## config.mk

```make
export PLATFORM = asap7
export DESIGN_NAME = syscall_input_flat
export DESIGN_NICKNAME = d
export VERILOG_FILES = /design/src/rtl/syscall_input_if.sv /design/src/rtl/syscall_input.sv /design/src/flat_wrapper.sv
export SDC_FILE = /design/constraint.sdc
export NUM_CORES = 1
export LEC_CHECK = 0
export ABC_CLOCK_PERIOD_IN_PS = 2270
export BUFFER_PORTS_ARGS = -buffer_cell BUFx2_ASAP7_75t_R
export CAP_MARGIN = 20
export CELL_PAD_IN_SITES_DETAIL_PLACEMENT = 1
export CELL_PAD_IN_SITES_GLOBAL_PLACEMENT = 1
export CORE_MARGIN = 3
export CORE_UTILIZATION = 45
export CORNER = WC
export DETAILED_ROUTE_END_ITERATION = 10
export PLACE_DENSITY_LB_ADDON = 0.15
export SYNTH_ARGS = -nofsm -noshare
export SYNTH_HDL_FRONTEND = slang
export SYNTH_SLANG_ARGS = --single-unit
```

## constraint.sdc

```tcl
# times in ps, capacitances in fF
create_clock -name clk -period 2270 [get_ports clk]
set_input_delay 113.5 -clock clk [delete_from_list [all_inputs] [get_ports clk]]
set_output_delay 113.5 -clock clk [all_outputs]
set_load 2 [all_outputs]
```

## src/rtl/syscall_input_if.sv

```systemverilog
// Signal bundle between the pipeline/console/memory side and the input syscall engine.
// The engine uses the slave modport; the surrounding pipeline logic uses master.
interface syscall_input_if;
  logic        syscall_control;
  logic [31:0] v0;
  logic [31:0] a0;
  logic [31:0] a1;
  logic        rx_valid;
  logic [7:0]  rx_data;
  logic        rx_ready;
  logic        mem_we;
  logic [31:0] mem_addr;
  logic [7:0]  mem_wdata;
  logic        result_we;
  logic [31:0] result;
  logic        stall;

  modport master (
    output syscall_control, v0, a0, a1, rx_valid, rx_data,
    input  rx_ready, mem_we, mem_addr, mem_wdata, result_we, result, stall
  );

  modport slave (
    input  syscall_control, v0, a0, a1, rx_valid, rx_data,
    output rx_ready, mem_we, mem_addr, mem_wdata, result_we, result, stall
  );
endinterface

```

## src/rtl/syscall_input.sv

```systemverilog
// Console-read syscall engine (read int / read string / read char). Holds the
// pipeline while consuming console bytes; results go to $v0 or to data memory.
module syscall_input #(
  parameter int MAXLEN = 32'h7FFF_FFFF
) (
  input logic            clk,
  input logic            rst_n,
  syscall_input_if.slave bus
);

  typedef enum logic [2:0] {
    IDLE    = 3'd0,
    RD_INT  = 3'd1,
    RD_CHR  = 3'd2,
    RD_STR  = 3'd3,
    STR_NUL = 3'd4,
    DONE    = 3'd5
  } state_e;

  state_e             state_q, state_d;
  logic [31:0]        base_q, base_d;
  logic signed [31:0] len_q, len_d;
  logic [31:0]        acc_q, acc_d;
  logic [31:0]        cnt_q, cnt_d;
  logic               neg_q, neg_d;
  logic               seen_q, seen_d;
  logic               wb_q, wb_d;
  logic [31:0]        result_q, result_d;
  logic               rx_ready_q, rx_ready_d;

  logic               start;
  logic               accept;
  logic               stall;
  logic               mem_we;
  logic [31:0]        mem_addr;
  logic [7:0]         mem_wdata;
  logic               result_we;

  // NOTE: every signal gets a default before the case so no path leaves it unassigned (no latches).
  always_comb begin
    state_d    = state_q;
    base_d     = base_q;
    len_d      = len_q;
    acc_d      = acc_q;
    cnt_d      = cnt_q;
    neg_d      = neg_q;
    seen_d     = seen_q;
    wb_d       = wb_q;
    result_d   = result_q;
    stall      = 1'b0;
    mem_we     = 1'b0;
    mem_addr   = 32'h0;
    mem_wdata  = 8'h0;
    result_we  = 1'b0;

    start  = bus.syscall_control &
             ((bus.v0 == 32'd5) | (bus.v0 == 32'd8) | (bus.v0 == 32'd12));
    accept = bus.rx_valid & rx_ready_q;

    unique case (state_q)
      IDLE: begin
        // The IDLE stall is combinational, so it must be forced low during reset.
        stall = start & rst_n;
        if (start) begin
          base_d = bus.a0;
          len_d  = ($signed(bus.a1) > MAXLEN) ? 32'(MAXLEN) : $signed(bus.a1);
          acc_d  = 32'h0;
          cnt_d  = 32'h0;
          neg_d  = 1'b0;
          seen_d = 1'b0;
          wb_d   = (bus.v0 != 32'd8);
          if (bus.v0 == 32'd5)      state_d = RD_INT;
          else if (bus.v0 == 32'd8) state_d = RD_STR;
          else                      state_d = RD_CHR;
        end
      end

      RD_INT: begin
        stall = 1'b1;
        if (accept) begin
          seen_d = 1'b1;
          if (bus.rx_data >= 8'h30 && bus.rx_data <= 8'h39) begin
            acc_d = acc_q * 32'd10 + {28'h0, bus.rx_data[3:0]};
          end else if (bus.rx_data == 8'h2D && !seen_q) begin
            neg_d = 1'b1;
          end else if (bus.rx_data == 8'h0A) begin
            result_d = neg_q ? (32'h0 - acc_q) : acc_q;
            state_d  = DONE;
          end
        end
      end

      RD_CHR: begin
        stall = 1'b1;
        if (accept) begin
          result_d = {24'h0, bus.rx_data};
          state_d  = DONE;
        end
      end

      RD_STR: begin
        stall = 1'b1;
        if (len_q <= 0) begin
          state_d = DONE;
        end else if (len_q == 1) begin
          state_d = STR_NUL;
        end else if (accept) begin
          mem_we    = 1'b1;
          mem_addr  = base_q + cnt_q;
          mem_wdata = bus.rx_data;
          cnt_d     = cnt_q + 32'd1;
          // Leave one slot for the terminator.
          if (bus.rx_data == 8'h0A || cnt_d == $unsigned(len_q - 32'sd1)) state_d = STR_NUL;
        end
      end

      STR_NUL: begin
        stall     = 1'b1;
        mem_we    = 1'b1;
        mem_addr  = base_q + cnt_q;
        mem_wdata = 8'h00;
        state_d   = DONE;
      end

      DONE: begin
        result_we = wb_q;
        state_d   = IDLE;
      end

      default: state_d = IDLE;
    endcase

    // Registered, so the ready seen by the source depends only on the state being entered.
    rx_ready_d = (state_d == RD_INT) | (state_d == RD_CHR) |
                 ((state_d == RD_STR) & (len_d > 1));
  end

  // NOTE: sequential state is updated with non-blocking assignments only.
  always_ff @(posedge clk or negedge rst_n) begin
    if (!rst_n) begin
      state_q    <= IDLE;
      base_q     <= 32'h0;
      len_q      <= 32'sh0;
      acc_q      <= 32'h0;
      cnt_q      <= 32'h0;
      neg_q      <= 1'b0;
      seen_q     <= 1'b0;
      wb_q       <= 1'b0;
      result_q   <= 32'h0;
      rx_ready_q <= 1'b0;
    end else begin
      state_q    <= state_d;
      base_q     <= base_d;
      len_q      <= len_d;
      acc_q      <= acc_d;
      cnt_q      <= cnt_d;
      neg_q      <= neg_d;
      seen_q     <= seen_d;
      wb_q       <= wb_d;
      result_q   <= result_d;
      rx_ready_q <= rx_ready_d;
    end
  end

  assign bus.stall     = stall;
  assign bus.rx_ready  = rx_ready_q;
  assign bus.mem_we    = mem_we;
  assign bus.mem_addr  = mem_addr;
  assign bus.mem_wdata = mem_wdata;
  assign bus.result_we = result_we;
  assign bus.result    = result_q;

endmodule
```

## src/flat_wrapper.sv

```systemverilog
// flat-port wrapper written by rule: the top's interface ports become plain ports
module syscall_input_flat 
#(
  parameter int MAXLEN = 32'h7FFF_FFFF
)
  (clk, rst_n, bus_syscall_control, bus_v0, bus_a0, bus_a1, bus_rx_valid, bus_rx_data, bus_rx_ready, bus_mem_we, bus_mem_addr, bus_mem_wdata, bus_result_we, bus_result, bus_stall);
  syscall_input_if bus_i ();
  input logic clk;
  input logic rst_n;
  input wire logic [$bits(bus_i.syscall_control)-1:0] bus_syscall_control;
  input wire logic [$bits(bus_i.v0)-1:0] bus_v0;
  input wire logic [$bits(bus_i.a0)-1:0] bus_a0;
  input wire logic [$bits(bus_i.a1)-1:0] bus_a1;
  input wire logic [$bits(bus_i.rx_valid)-1:0] bus_rx_valid;
  input wire logic [$bits(bus_i.rx_data)-1:0] bus_rx_data;
  output wire logic [$bits(bus_i.rx_ready)-1:0] bus_rx_ready;
  output wire logic [$bits(bus_i.mem_we)-1:0] bus_mem_we;
  output wire logic [$bits(bus_i.mem_addr)-1:0] bus_mem_addr;
  output wire logic [$bits(bus_i.mem_wdata)-1:0] bus_mem_wdata;
  output wire logic [$bits(bus_i.result_we)-1:0] bus_result_we;
  output wire logic [$bits(bus_i.result)-1:0] bus_result;
  output wire logic [$bits(bus_i.stall)-1:0] bus_stall;
  assign bus_i.syscall_control = bus_syscall_control;
  assign bus_i.v0 = bus_v0;
  assign bus_i.a0 = bus_a0;
  assign bus_i.a1 = bus_a1;
  assign bus_i.rx_valid = bus_rx_valid;
  assign bus_i.rx_data = bus_rx_data;
  assign bus_rx_ready = bus_i.rx_ready;
  assign bus_mem_we = bus_i.mem_we;
  assign bus_mem_addr = bus_i.mem_addr;
  assign bus_mem_wdata = bus_i.mem_wdata;
  assign bus_result_we = bus_i.result_we;
  assign bus_result = bus_i.result;
  assign bus_stall = bus_i.stall;
  syscall_input #(.MAXLEN(MAXLEN)) u_core (.clk(clk), .rst_n(rst_n), .bus(bus_i));
endmodule
```

==> flow_summary.ini <==
[routing]
vias_per_cell = 8.041
remaining_drc_errors = 0
ant_nets = 0
wl_per_cell_um = 2.851
dr_wl_m3_um = 3239
routed-via-count = 18880
wl_m2_um = 2536
drt_wl_total_um = 6694
drtIter0Drc = 454
wl_m4_um = 672
dr.pass1.iters = 4

[floorplan]
die_area_um2 = 869.0
core-area_um2 = 544.2
ios = 184
die_w_um = 29.48
die_y_um = 29.48
start_util_pct = 45.58
fp-row-count = 86

[timing]
timing.final.crit_share_pct = 47.44
finalSetupViolations = 0
min_period_ps = 1077
fin_setup_tns_ps = 0
clock_skew_ps = 12.32
tightest_slew_ps = 305.9
final_hold_viol_count = 0
slew_viol_final = 0
fmax_ghz = 0.9285
rsz0062_at_grt = no
hold_ws_ps = 19.65
slew_headroom_pct = 4.409

[cells_and_area]
final_cells = 2348
final_common_cell = BUFx2
syn_to_final_growth_pct = 9.340
finalNetCount = 2277
mostFrequentLayoutCells = 197 x BUFx2, 173 x XNOR2x2, 167 x DFFASRHQNx1, 167 x TIEHIx1, 142 x NAND2x1
diodes = 0
drive_gt1_share_pct = 40.63
fillCellCount = 3742

[placement]
port_buffers = 183
dp_cells = 2317
gp_congestion = 0.6047
dp_hpwl_um = 5301

[critical_path]
cp.depth = 15
path_delay_family = compound AO/OA/AOI/OAI gates
crit_buf_inv = 2
critPathArrivalTime_ps = 964
cp_max_fo = 10
required_ps = 2157
slowest_delay_ps = 138
r2r_cells = 13
crit_slowest_cell = DFFASRHQNx1
startpoint_type = flop
cp_cell_sequence = OR2x2, FAx1, INVx1, MAJx2, MAJx2, OA31x2, OR4x1, AO21x1, OA211x2, OA211x2, AO211x2, OA21x2, XNOR2x2, AND2x2, BUFx2
path_class = flop to primary output
endpoint_kind = primary output

[clock_network]
cts_root_buf = BUFx8
numCtsBuffers = 17
clk_latency_ps = 123
h-tree-depth = 4
tritoncts = done
clk_pin_slew_ps = 21
cts.sink_count = 167
cts_setup_buffers = 0
clockBufferDepth = 2
cts_hold_buffers = 1
postCtsResizedCells = 0

[flow_run]
cap_violations = 0

[synth]
synth_ff_type = DFFASRHQNx1
syn_avg_cell_area_um2 = 0.1290
async_flop_share_pct = 100.0
synth_seq_cells = 167
synth_cell_type_count = 42
ys.warnings.count = 1
synth_cells = 1923
syn_area_um2 = 248.1
ys_seq_area_share_pct = 25.52

[global_route]
grt_max_degree = 94
overflow = 0
grtUsageTotal_pct = 9.103
grt_pass1_wl_um = 10050
grt_pass1_vias = 17470

[hold_path]
hp-class = input port to async pin

[power_and_ir_drop]
finalPower_uw = 141.4
p_leak_uw = 3.817
peakVddDrop_mv = 0.3747
powerDensity_nw_per_um2 = 521.4

[run_status]
status = complete, no violations
worst register-to-register path: stages, from the launching register on:
cell         delay, ps
DFFASRHQNx1        155
INVx1               82
FAx1               173
OR3x1               73
AND3x1              29
OA211x2             64
OR3x1               66
AO21x1              46
OA21x2              41
XNOR2x2             55
AND4x1              61
AND5x1              78
XNOR2x2             63
OAI22x1             20
through the flow:
stage	utilization, %	cell area [um^2]	setup slack (ps)
floorplan	-	255.3	1282
global placement	48.56	264.3	1244
detailed placement	48.56	264.3	1227
CTS	49.84	271.2	1188
global route	49.84	271.2	1155
finish	49.84	271.2	1193
worst paths after layout:
check	end	startpoint	slack, ps
max	bus_mem_addr[30]	u_core.cnt_q[0]$_DFFE_PN0P_	1193
max in group asynchronous	u_core.len_q[8]$_DFF_PN0_	rst_n	2058
max reg2reg	u_core.acc_q[28]$_DFFE_PN0P_	u_core.acc_q[6]$_DFFE_PN0P_	1221
min reg2reg	u_core.bus.result[5]$_DFFE_PN0P_	u_core.bus.result[5]$_DFFE_PN0P_	82
min	u_core.bus.result[18]$_DFFE_PN0P_	rst_n	20
min in group clk	u_core.len_q[31]$_DFF_PN0_	bus_a1[31]	26
per-layer routing:
metal	GRT usage, %	up-vias	share of wire (%)
M5	2.409	0	3.7
M7	0	-	0
M2	19.57	10870	38
M3	18.30	864	48
M4	4.030	150	10
M1	-	6994	-
M6	0	0	0
sequential cells by signal (all words and copies together) (netlist names):
| register | cells |
|---|---|
| u_core.acc_q | 32 |
| u_core.base_q | 32 |
| u_core.bus.result | 32 |
| u_core.cnt_q | 32 |
| u_core.len_q | 32 |
| u_core.state_q | 3 |
| u_core.bus.rx_ready | 1 |
| u_core.neg_q | 1 |
| u_core.seen_q | 1 |
| u_core.wb_q | 1 |
kinds of logic after synthesis:
group	share of synthesized area, %
adders and majority gates	2.604
buffers and inverters	6.648
and+or+nand+nor	25.68
AOI/OAI and AO/OA	22.38
DFF	25.52
xor gates and xnor gates	17.15
other	0.01763
layout make-up:
| class | count | area, um^2 | share of cell area [%] |
|---|---|---|---|
| inverter | 124 | 5.424 | 2.000 |
| clock inverter | 9 | 0.8165 | 0.3010 |
| tie | 167 | 7.305 | 2.693 |
| clock buffer | 21 | 6.065 | 2.236 |
| tap | 172 | 5.016 | 1.849 |
| timing repair buffer | 203 | 15.06 | 5.553 |
| sequential | 167 | 63.31 | 23.34 |
| multi-input combinational | 1485 | 168.2 | 62.03 |
synthesized netlist by cell type, types with 8 or more instances:
master	n	area share, %
OR5x1	15	0.71
NOR2x1	71	2.5
DFFASRHQNx1	167	26
AOI22x1	10	0.59
OR3x1	68	2.4
AND5x1	28	1.3
MAJx2	43	2.3
AO21x1	129	4.5
AO32x1	13	0.61
AND4x1	39	1.6
OAI22x1	33	1.9
AO22x1	19	1.0
NAND2x1	142	5.0
NAND3x1	8	0.52
OAI21x1	51	2.4
OR4x1	44	1.8
AOI21x1	30	1.4
OA211x2	27	1.3
AND2x2	96	3.4
AND3x1	108	3.8
INVx1	124	2.2
XOR2x2	90	5.8
BUFx2	139	4.1
OA21x2	130	5.3
OR2x2	64	2.3
XNOR2x2	173	11
where the power goes:
group / switching (uW) / leakage, uW / internal, uW / total, uW
Clock: 30.9 / 0.145 / 46.4 / 77.4
Combinational: 4.27 / 3.21 / 2.33 / 9.81
Sequential: 0.00000325 / 0.466 / 53.7 / 54.2
Total: 35.2 / 3.82 / 102 / 141
(Power assumes the default switching activity.)
